`config.mk`:
```
export PLATFORM = asap7
export DESIGN_NAME = bpsk_costas_demod
export DESIGN_NICKNAME = d
export VERILOG_FILES = /design/src/rtl/bpsk_pkg.sv /design/src/rtl/costas_loop_filter.sv /design/src/rtl/bpsk_costas_demod.sv
export SDC_FILE = /design/constraint.sdc
export NUM_CORES = 2
export LEC_CHECK = 0
export ABC_AREA = 0
export BUFFER_PORTS_ARGS = -buffer_cell BUFx2_ASAP7_75t_R
export CAP_MARGIN = 10
export CORE_AREA = 1 1 31.3 31.5
export CORNER = BC
export DETAILED_ROUTE_END_ITERATION = 8
export DIE_AREA = 0 0 32.3 32.5
export GPL_TIMING_DRIVEN = 1
export MAX_ROUTING_LAYER = M5
export PLACE_DENSITY = 0.83
export RECOVER_POWER = 100
export SLEW_MARGIN = 25
export SYNTH_ARGS = -nofsm -noshare
export SYNTH_HDL_FRONTEND = slang
export SYNTH_HIERARCHICAL = 1
export SYNTH_MINIMUM_KEEP_SIZE = 0
export SYNTH_SLANG_ARGS = --single-unit
```
`constraint.sdc`:
```
# times in ps, capacitances in fF
create_clock -name clk -period 1150 [get_ports clk]
set_input_delay 57.5 -clock clk [delete_from_list [all_inputs] [get_ports clk]]
set_output_delay 57.5 -clock clk [all_outputs]
set_load 0.5 [all_outputs]
```
`src/rtl/bpsk_pkg.sv`:
```
// Shared constants, types and saturating helpers for the BPSK Costas demodulator.
// Latency: none, package contents are purely combinational.
// Backpressure: none, nothing in here holds state.
package bpsk_pkg;

    localparam int W         = 16;
    localparam int N_STEPS   = 4096;
    localparam int A         = $clog2(N_STEPS);
    localparam int NOM_STEP  = 40;
    localparam int LPF_SHIFT = 6;
    localparam int KP_SHIFT  = 8;
    localparam int KI_SHIFT  = 14;

    localparam int ARM_W     = W + 2;
    localparam int INTEG_W   = 24;
    localparam int CORR_W    = 8;
    localparam int CORR_MAX  = NOM_STEP / 2;
    localparam int Q_OFFSET  = N_STEPS * 3 / 4;

    localparam int ARM_MAX   = (1 << (ARM_W - 1)) - 1;
    localparam int ARM_MIN   = -(1 << (ARM_W - 1));
    localparam int INTEG_MAX = (1 << (INTEG_W - 1)) - 1;
    localparam int INTEG_MIN = -(1 << (INTEG_W - 1));

    typedef logic signed [W-1:0]       sample_t;
    typedef logic [A-1:0]              angle_t;
    typedef logic signed [ARM_W-1:0]   arm_t;
    typedef logic signed [INTEG_W-1:0] acc_t;
    typedef logic signed [CORR_W-1:0]  corr_t;

    // Clamp a full-width mixer product (already rescaled) into the arm width.
    function automatic arm_t sat_arm(input logic signed [2*W-1:0] v);
        if (v > ARM_MAX)
            return arm_t'(ARM_MAX);
        else if (v < ARM_MIN)
            return arm_t'(ARM_MIN);
        else
            return v[ARM_W-1:0];
    endfunction

    // One step of the first-order arm IIR: y + (x - y) / 2^LPF_SHIFT, saturating.
    function automatic arm_t lpf_step(input arm_t y, input arm_t x);
        logic signed [ARM_W:0] diff;
        logic signed [ARM_W:0] nxt;
        diff = (ARM_W+1)'(x) - (ARM_W+1)'(y);
        nxt  = (ARM_W+1)'(y) + (diff >>> LPF_SHIFT);
        if (nxt[ARM_W] != nxt[ARM_W-1])
            return nxt[ARM_W] ? arm_t'(ARM_MIN) : arm_t'(ARM_MAX);
        return nxt[ARM_W-1:0];
    endfunction

endpackage

```
`src/rtl/costas_loop_filter.sv`:
```
// Costas phase detector (sign(I) * Q) followed by a saturating PI loop filter and step clamp.
// Latency: 1 clk from arm values to the registered NCO correction.
// Backpressure: none, evaluates every clk.
module costas_loop_filter
    import bpsk_pkg::*;
(
    input  logic  clk,
    input  logic  rst_n,
    input  arm_t  i_f,
    input  arm_t  q_f,
    output corr_t corr
);

    localparam int KI_HALF = 1 << (KI_SHIFT - 1);
    localparam int KP_HALF = 1 << (KP_SHIFT - 1);

    arm_t                    neg_q;
    arm_t                    err;
    logic signed [INTEG_W:0] integ_sum;
    logic signed [INTEG_W:0] corr_sum;
    acc_t                    integ;
    acc_t                    integ_nxt;
    corr_t                   corr_nxt;

    // Q arm carries sin(nco - input); negate it so a leading input gives a positive error,
    // then strip the data sign using the I arm.
    always_comb begin
        neg_q = (q_f == arm_t'(ARM_MIN)) ? arm_t'(ARM_MAX) : -q_f;
        err   = (i_f >= 0) ? neg_q : q_f;
    end

    // PI terms; shifts round to nearest so the floor of >>> does not leak a steady -1
    // into the integrator whenever the error dithers around zero.
    always_comb begin
        integ_sum = (INTEG_W+1)'(integ)
                  + (((INTEG_W+1)'(err) + (INTEG_W+1)'(KI_HALF)) >>> KI_SHIFT);
        corr_sum  = (INTEG_W+1)'(integ)
                  + (((INTEG_W+1)'(err) + (INTEG_W+1)'(KP_HALF)) >>> KP_SHIFT);

        if (integ_sum > INTEG_MAX)
            integ_nxt = acc_t'(INTEG_MAX);
        else if (integ_sum < INTEG_MIN)
            integ_nxt = acc_t'(INTEG_MIN);
        else
            integ_nxt = integ_sum[INTEG_W-1:0];

        if (corr_sum > CORR_MAX)
            corr_nxt = corr_t'(CORR_MAX);
        else if (corr_sum < -CORR_MAX)
            corr_nxt = corr_t'(-CORR_MAX);
        else
            corr_nxt = corr_sum[CORR_W-1:0];
    end

    // Integrator state and the correction the NCO consumes on the following cycle.
    always_ff @(posedge clk) begin
        if (!rst_n) begin
            integ <= '0;
            corr  <= '0;
        end else begin
            integ <= integ_nxt;
            corr  <= corr_nxt;
        end
    end

endmodule

```
`src/rtl/bpsk_costas_demod.sv`:
```
// Coherent BPSK receiver: NCO + I/Q mixers + arm LPFs + Costas loop, hard bit decisions out.
// Latency: data_in -> data_out 3 clk plus the arm LPF group delay (~64 clk).
// Backpressure: none, accepts one sample every clk unconditionally.
module bpsk_costas_demod
    import bpsk_pkg::*;
(
    input  logic                clk,
    input  logic                rst_n,
    input  logic signed [W-1:0] data_in,
    output logic                data_out,
    output logic [A-1:0]        nco_i_cosine_lu_angle_steps,
    output logic [A-1:0]        nco_q_cosine_lu_angle_steps,
    input  logic signed [W-1:0] nco_carrier_i,
    input  logic signed [W-1:0] nco_carrier_q
);

    angle_t                  acc;
    angle_t                  corr_ext;
    corr_t                   corr;
    sample_t                 data_r;
    sample_t                 ci_r;
    sample_t                 cq_r;
    logic signed [2*W-1:0]   prod_i;
    logic signed [2*W-1:0]   prod_q;
    arm_t                    mix_i;
    arm_t                    mix_q;
    arm_t                    i_f;
    arm_t                    q_f;

    // Quadrature reference sits 3/4 turn ahead so the LUT cosine returns sin(phase).
    assign nco_i_cosine_lu_angle_steps = acc;
    assign nco_q_cosine_lu_angle_steps = acc + angle_t'(Q_OFFSET);
    assign corr_ext = {{(A-CORR_W){corr[CORR_W-1]}}, corr};

    // Phase accumulator; wrapping modulo N_STEPS is the intended behaviour.
    always_ff @(posedge clk) begin
        if (!rst_n)
            acc <= '0;
        else
            acc <= acc + angle_t'(NOM_STEP) + corr_ext;
    end

    // Register the sample and the LUT carriers together so they stay phase-aligned.
    always_ff @(posedge clk) begin
        if (!rst_n) begin
            data_r <= '0;
            ci_r   <= '0;
            cq_r   <= '0;
        end else begin
            data_r <= data_in;
            ci_r   <= nco_carrier_i;
            cq_r   <= nco_carrier_q;
        end
    end

    // Mixers: full product rescaled back to carrier full scale, saturated to arm width.
    always_comb begin
        prod_i = (2*W)'(data_r) * (2*W)'(ci_r);
        prod_q = (2*W)'(data_r) * (2*W)'(cq_r);
        mix_i  = sat_arm(prod_i >>> (W - 2));
        mix_q  = sat_arm(prod_q >>> (W - 2));
    end

    // Arm low-pass filters remove the double-frequency mixer term.
    always_ff @(posedge clk) begin
        if (!rst_n) begin
            i_f <= '0;
            q_f <= '0;
        end else begin
            i_f <= lpf_step(i_f, mix_i);
            q_f <= lpf_step(q_f, mix_q);
        end
    end

    // Hard decision on the filtered I arm; the 180-degree lock ambiguity is left downstream.
    always_ff @(posedge clk) begin
        if (!rst_n)
            data_out <= 1'b0;
        else
            data_out <= i_f[ARM_W-1];
    end

    costas_loop_filter u_lf (
        .clk   (clk),
        .rst_n (rst_n),
        .i_f   (i_f),
        .q_f   (q_f),
        .corr  (corr)
    );

endmodule

```
After elaboration in Yosys (flattened, before gate mapping)

Index checks and enable logic that the tools add are counted.

Bits in registers: 129
Bits in latches: 0
Memory bits (writable): 0
Bits in read-only memories: 0
Output and inout port bits: 25
Logic and storage cells: 62
Memories kept: 0

Add/subtract/negate cells: 12
Multipliers: 2
Div/mod/pow operators: 0
$lt $le $gt $ge: 9
Equal/unequal tests: 3
Shift operators: 0
Mux-type cells: 20
Bitwise gates (word level): 1
Reduce and logical (&&, ||, !) cells: 3

Operators by type and width:

| operator                                                                              | count |
|---|---|
| 18-bit 2-to-1 mux                                                                     | 12 |
| 16-bit by 16-bit multiplier with 32-bit output                                        | 2 |
| 18-bit by 13-bit adder with 19-bit output                                             | 2 |
| 18-bit by 18-bit subtractor with 19-bit output                                        | 2 |
| 18-bit > comparator (second input constant)                                           | 2 |
| 18-bit less-than comparator (second input constant)                                   | 2 |
| 24-bit by 11-bit adder with 25-bit output                                             | 1 |
| 24-bit by 5-bit adder with 25-bit output                                              | 1 |
| 25-bit by 24-bit > comparator with 1-bit output (second input constant)               | 1 |
| 25-bit by 6-bit > comparator with 1-bit output (second input constant)                | 1 |
| 25-bit by 24-bit less-than comparator with 1-bit output (second input constant)       | 1 |
| 25-bit by 6-bit less-than comparator with 1-bit output (second input constant)        | 1 |
| 24-bit 2-to-1 mux                                                                     | 1 |
| 23-bit 2-to-1 mux                                                                     | 1 |
| 18-bit by 15-bit adder with 19-bit output (second input constant)                     | 1 |
| 18-bit by 9-bit adder with 19-bit output (second input constant)                      | 1 |
| 18-bit == test (second input constant)                                                | 1 |
| 18-bit by 1-bit greater-or-equal comparator with 1-bit output (second input constant) | 1 |
| 18-bit negator                                                                        | 1 |
| 12-bit adder                                                                          | 1 |
| 12-bit adder (second input constant)                                                  | 1 |
| 12-bit by 6-bit adder with 12-bit output (second input constant)                      | 1 |
| 8-bit 2-to-1 mux                                                                      | 1 |
| 5-bit 2-to-1 mux                                                                      | 1 |
| 5 further kinds                                                                       | 10 |

Logic depth before layout (Yosys ltp)

Word-level depth: 10
Gate-level depth with buffers: 46
Mapped depth without buffers: 41

By module

Netlist, hierarchy kept.

Modules (own cells, without submodules):

| module             | instances | cells an instance | area an instance (sq um) | sequential area each (sq um) |
|---|---|---|---|---|
| bpsk_costas_demod  | 1         | 3768              | 417.178                  | 28.285 |
| costas_loop_filter | 1         | 725               | 84.214                   | 9.331 |

Worst setup path after synthesis

OpenSTA, ideal clock, no wires.

Path type: reg2reg
From: reg data_r[1]
To: reg i_f[3]
Library setup time: 15.1 ps
Data arrival time: 1108.3 ps
Required time: 1134.9 ps
Setup slack: 26.6 ps
Stages on the path, launching flop included: 46
Path buffers: 8
Cells stage by stage: DFFHQNx1 > BUFx4f > BUFx3 > BUFx2 > BUFx2 > BUFx2 > NOR2x1 > FAx1 > OR3x1 > INVx1 > FAx1 > BUFx2 > INVx1 > AND4x1 > OR2x2 > FAx1 > OR4x1 > AOI211x1 > (+10 left out) > XOR2x2 > OR2x2 > FAx1 > FAx1 > FAx1 > INVx1 > OR3x1 > AO21x1 > AND5x1 > MAJx2 > MAJx2 > AOI221x1 > AO221x2 > OA211x2 > OA21x2 > OA31x2 > BUFx6f > OA21x2

Longest elaborated chain between the ends: 10

RTL lines:

| element                                            | line                    | text |
|---|---|---|
| start, declared                                    | bpsk_costas_demod.sv:20 | `sample_t data_r;` |
| start signal, assigned                             | bpsk_costas_demod.sv:50 | `data_r <= data_in;` |
| 16-bit by 16-bit multiplier with 32-bit output (*) | bpsk_costas_demod.sv:58 | `prod_i = (2*W)'(data_r) * (2*W)'(ci_r);` |
| 18-bit less-than comparator                        | bpsk_pkg.sv:35          | `else if (v < ARM_MIN)` |
| 18-bit 2-to-1 mux                                  | bpsk_pkg.sv:35          |  |
| 18-bit 2-to-1 mux (*)                              | bpsk_pkg.sv:33          | `if (v > ARM_MAX)` |
| 18-bit by 18-bit subtractor with 19-bit output (*) | bpsk_pkg.sv:45          | `diff = (ARM_W+1)'(x) - (ARM_W+1)'(y);` |
| 18-bit by 13-bit adder with 19-bit output (*)      | bpsk_pkg.sv:46          | `nxt = (ARM_W+1)'(y) + (diff >>> LPF_SHIFT);` |
| 1-bit inequality test                              | bpsk_pkg.sv:47          | `if (nxt[ARM_W] != nxt[ARM_W-1])` |
| 1-bit 2-to-1 mux                                   | bpsk_pkg.sv:47          |  |
| 1-bit 2-to-1 mux                                   | bpsk_costas_demod.sv:66 | `if (!rst_n) begin` |
| 18-bit 2-to-1 mux (*)                              | bpsk_pkg.sv:49          | `return nxt[ARM_W-1:0];` |
| end signal, assigned                               | bpsk_costas_demod.sv:70 | `i_f <= lpf_step(i_f, mix_i);` |
| end, declared                                      | bpsk_costas_demod.sv:27 | `arm_t i_f;` |

Mark *: on every way between the ends. The rest lies on a longest branch, timed or not. The select of a mux whose other input is x is not followed.
A chain may end at the register's enable or synchronous reset.

Final worst setup path

From: reg ci_r[1]
To: reg i_f[4]

Longest elaborated chain between the ends: 10

RTL lines:

| element                                            | line                    | text |
|---|---|---|
| start, declared                                    | bpsk_costas_demod.sv:21 | `sample_t ci_r;` |
| start signal, assigned                             | bpsk_costas_demod.sv:51 | `ci_r <= nco_carrier_i;` |
| 16-bit by 16-bit multiplier with 32-bit output (*) | bpsk_costas_demod.sv:58 |  |
| 18-bit less-than comparator                        | bpsk_pkg.sv:35          |  |
| 18-bit 2-to-1 mux                                  | bpsk_pkg.sv:35          |  |
| 18-bit 2-to-1 mux (*)                              | bpsk_pkg.sv:33          |  |
| 18-bit by 18-bit subtractor with 19-bit output (*) | bpsk_pkg.sv:45          |  |
| 18-bit by 13-bit adder with 19-bit output (*)      | bpsk_pkg.sv:46          |  |
| 1-bit inequality test                              | bpsk_pkg.sv:47          |  |
| 1-bit 2-to-1 mux                                   | bpsk_pkg.sv:47          |  |
| 1-bit 2-to-1 mux                                   | bpsk_costas_demod.sv:66 |  |
| 18-bit 2-to-1 mux (*)                              | bpsk_pkg.sv:49          |  |

Marks and branches as above.

==> run summary <==
The flop-to-flop setup slack is 36 ps. The largest fanout on the critical path is 17. The clock tree from TritonCTS is built. The final total negative setup slack came out at 0 ps. For this run, the slowest stage of the critical path takes 70 ps. Among all stages on the critical path, the largest delay is contributed by DFFHQNx1_ASAP7_75t_R. The cell internal power dissipation is 3560 µW. The vertical extent of the die came out at 32.5 µm. The post-layout instance count excluding filler cells came out at 4,733. The worst setup margin is 35.7 ps.

The number of vias per cell came out at 7.38. For this block, the initial DRC count from the detailed router was 851. Once detailed placement completed, the half-perimeter wirelength came to 7.95 mm. The power share of the combinational group is 0.887. The relative slew slack is 0.229. In the final layout, the share of cells above drive strength 1 is 0.334.

STA puts the critical path data required time at 1207 ps. The deepest level of the CTS H-tree came out at 4. The clock reaches the later pin of the worst-skew pair after 67 ps. IR analysis of the VDD net gives a maximum drop of 0.00671 V. The max-slew violation count came out at 0. The total number of nets in the final design came out at 4,959.

The shortest clock period the worst path allows after layout came out at 1114 ps. The die covers 1050 µm². The power density over the cells is 12,600 nW/µm². The residual overflow from global routing came out at 0. The number of buffers on the longest clock path came out at 2. The count of clock tree sinks is 129. The count of boundary I/O pins came out at 75. The count of buffers from port buffering is 74. The average instance in the mapped netlist occupies 0.112 µm². The number of placement rows is 112. The total area inside the core boundary comes to 914 µm². The reported max-cap violation count is 0. At the pin with the least slew margin, the transition time is 247 ps.

The static leakage is 0.368 µW. The last weighted congestion value of the routability-driven placer is 0.669. The pin count of the biggest net entering global routing is 84. The clock share of power is 0.045. In the routed design, unresolved DRC markers number 0.

The endpoint arrival time on the critical path came out at 1171 ps. The buffer type at the clock tree root is BUFx8_ASAP7_75t_R. TritonCTS created 17 clock buffers. Before CTS, the worst setup slack after placement is 35.6 ps. The clock edge transition at the registers on the reported setup and hold paths came out at 12 ps. The power share of the sequential group is 0.068. The first-pass iteration count of the detailed router is 4. The synthesized netlist net count came out at 5,011. Setup repair after global routing left no endpoint under its margin. The cell count after synthesis came out at 4,491. The wire length reported by the detailed router is 9.51 mm.

The count of nets left with antenna violations once routing finished came out at 0. The total number of vias is 34,900. STA classifies the critical path startpoint as a flip-flop. The number of global-route vias before repair is 33,000.

The worst clock skew on the final layout is 9.84 ps. The cell that appears most often on the critical path is FAx1_ASAP7_75t_R. The overall power of the completed layout came out at 6480 µW. The routed length per placed instance came out at 2.01 µm. The switching fraction of total power came out at 0.451. The area used by sequential logic in the layout is 37.6 µm².

The final number of setup-violating endpoints is 0. The worst hold path class is in2reg. The first global-routing pass estimated 15.8 mm of wire.

The hold violation total from the final report was 0. The count of filler cells inserted in the layout came out at 4,362. The effective utilization at floorplan came out at 0.548.

The critical path in this run is classified as reg2reg. From synthesis to final layout, the design area changed by 2.52%. The top achievable clock speed is 897 MHz. The final antenna diode count came out at 0. The finished cells cover 514 µm². Summing every instance area after synthesis gives 501 µm². The total of warnings raised by yosys came out at 33.

The multi-input combinational cells in the finished layout cover a total of 405 µm². After detailed placement, the design holds a cell count of 4,654. The flow ran to the end, and the final reports show no timing, DRC or antenna violations. The kind of end point of the critical path is a flip-flop. The final period utilization came out at 0.969. The total net switching power is 2930 µW.

Across every metal layer, demand over resource in global routing totals 0.145. Once placement finished, the instance area stood at 501 µm². The die width is 32.3 µm.
==> per-stage QoR <==
| step | hold WS (ps) | util |
|---|---|---|
| after floorplan | 58.0 | - |
| after global placement | 59.5 | 0.548 |
| after detailed placement | 60.2 | 0.548 |
| after CTS | 0.259 | 0.561 |
| after global routing | 0.385 | 0.562 |
| final | 2.57 | 0.562 |
==> placed cells by master, fill, tap and decap left out, types with 28 or more instances in the layout <==
master                  n
DFFHQNx1_ASAP7_75t_R  129
MAJx2_ASAP7_75t_R     113
AND2x2_ASAP7_75t_R    238
BUFx2_ASAP7_75t_R     113
AO22x1_ASAP7_75t_R     31
FAx1_ASAP7_75t_R      470
AO221x1_ASAP7_75t_R    28
OA21x2_ASAP7_75t_R    147
OR3x1_ASAP7_75t_R     154
AND3x1_ASAP7_75t_R     96
AOI211x1_ASAP7_75t_R   40
XNOR2x2_ASAP7_75t_R   311
BUFx3_ASAP7_75t_R      67
AO21x1_ASAP7_75t_R    171
INVx1_ASAP7_75t_R     886
AO211x2_ASAP7_75t_R    30
XOR2x2_ASAP7_75t_R    144
AND4x1_ASAP7_75t_R     49
NAND2x1_ASAP7_75t_R   114
AOI21x1_ASAP7_75t_R    32
OR4x1_ASAP7_75t_R      63
OAI21x1_ASAP7_75t_R    46
NOR2x1_ASAP7_75t_R    546
OR2x2_ASAP7_75t_R     145
OA211x2_ASAP7_75t_R    72
==> flip-flops by register name (all words and copies together) (netlist names) <==
| signal | count |
|---|---|
| data_r | 16 |
| nco_i_cosine_lu_angle_steps | 12 |
| u_lf/corr | 8 |
| ci_r | 16 |
| u_lf/integ | 24 |
| data_out | 1 |
| i_f | 18 |
| cq_r | 16 |
| q_f | 18 |
==> layer usage <==
metal | track usage | wire, µm | vias up
M4 | 0.0177 | 962 | 110
M2 | 0.256 | 3250 | 19700
M1 | - | - | 13100
M3 | 0.247 | 5180 | 2037
M5 | 0.0148 | 119 | 0
M7 | - | 0 | -
M6 | - | 0 | 0
==> power groups by stage <==
stage               clock network, µW  registers, µW  logic, µW
detailed placement                  0            444       5720
global placement                    0            443       5660
global route                      301            447       5970
floorplan                           0            355       5480
finish                            292            442       5750
CTS                               296            440       5730
==> path summary, 6_finish.rpt <==
path | from | end | depth (start not counted)
worst min-delay path | nco_carrier_q[11] | cq_r[11] | 2
worst min register to register | u_lf/corr[0] | nco_i_cosine_lu_angle_steps[0] | 3
worst max-delay path | ci_r[1] | i_f[4] | 36
worst max register to register | ci_r[1] | i_f[4] | 36
==> timing repair <==
item	CTS	global route
setup endpoints to repair	0	26
hold buffers	38	0
endpoints found under the hold margin	38	0
setup buffers	0	9
resized for setup	0	0
==> layout make-up <==
cell class,instances,area share
Sequential cell,129,0.0732
Clock inverter,10,0.00386
Timing Repair Buffer,188,0.0297
Inverter,889,0.0757
Clock buffer,22,0.0140
Multi-Input combinational cell,3214,0.788
Tap cell,281,0.0159
==> critical path: cells and delay by family, from the launching register on <==
kind,cells,cell delay [ps]
xor gates and xnor gates,3,88
adders and majority gates,12,419
AOI/OAI and AO/OA,11,294
DFF,1,70
and+or+nand+nor,5,119
buffers and inverters,5,99
No activity file was read; power rests on OpenSTA's default activity.
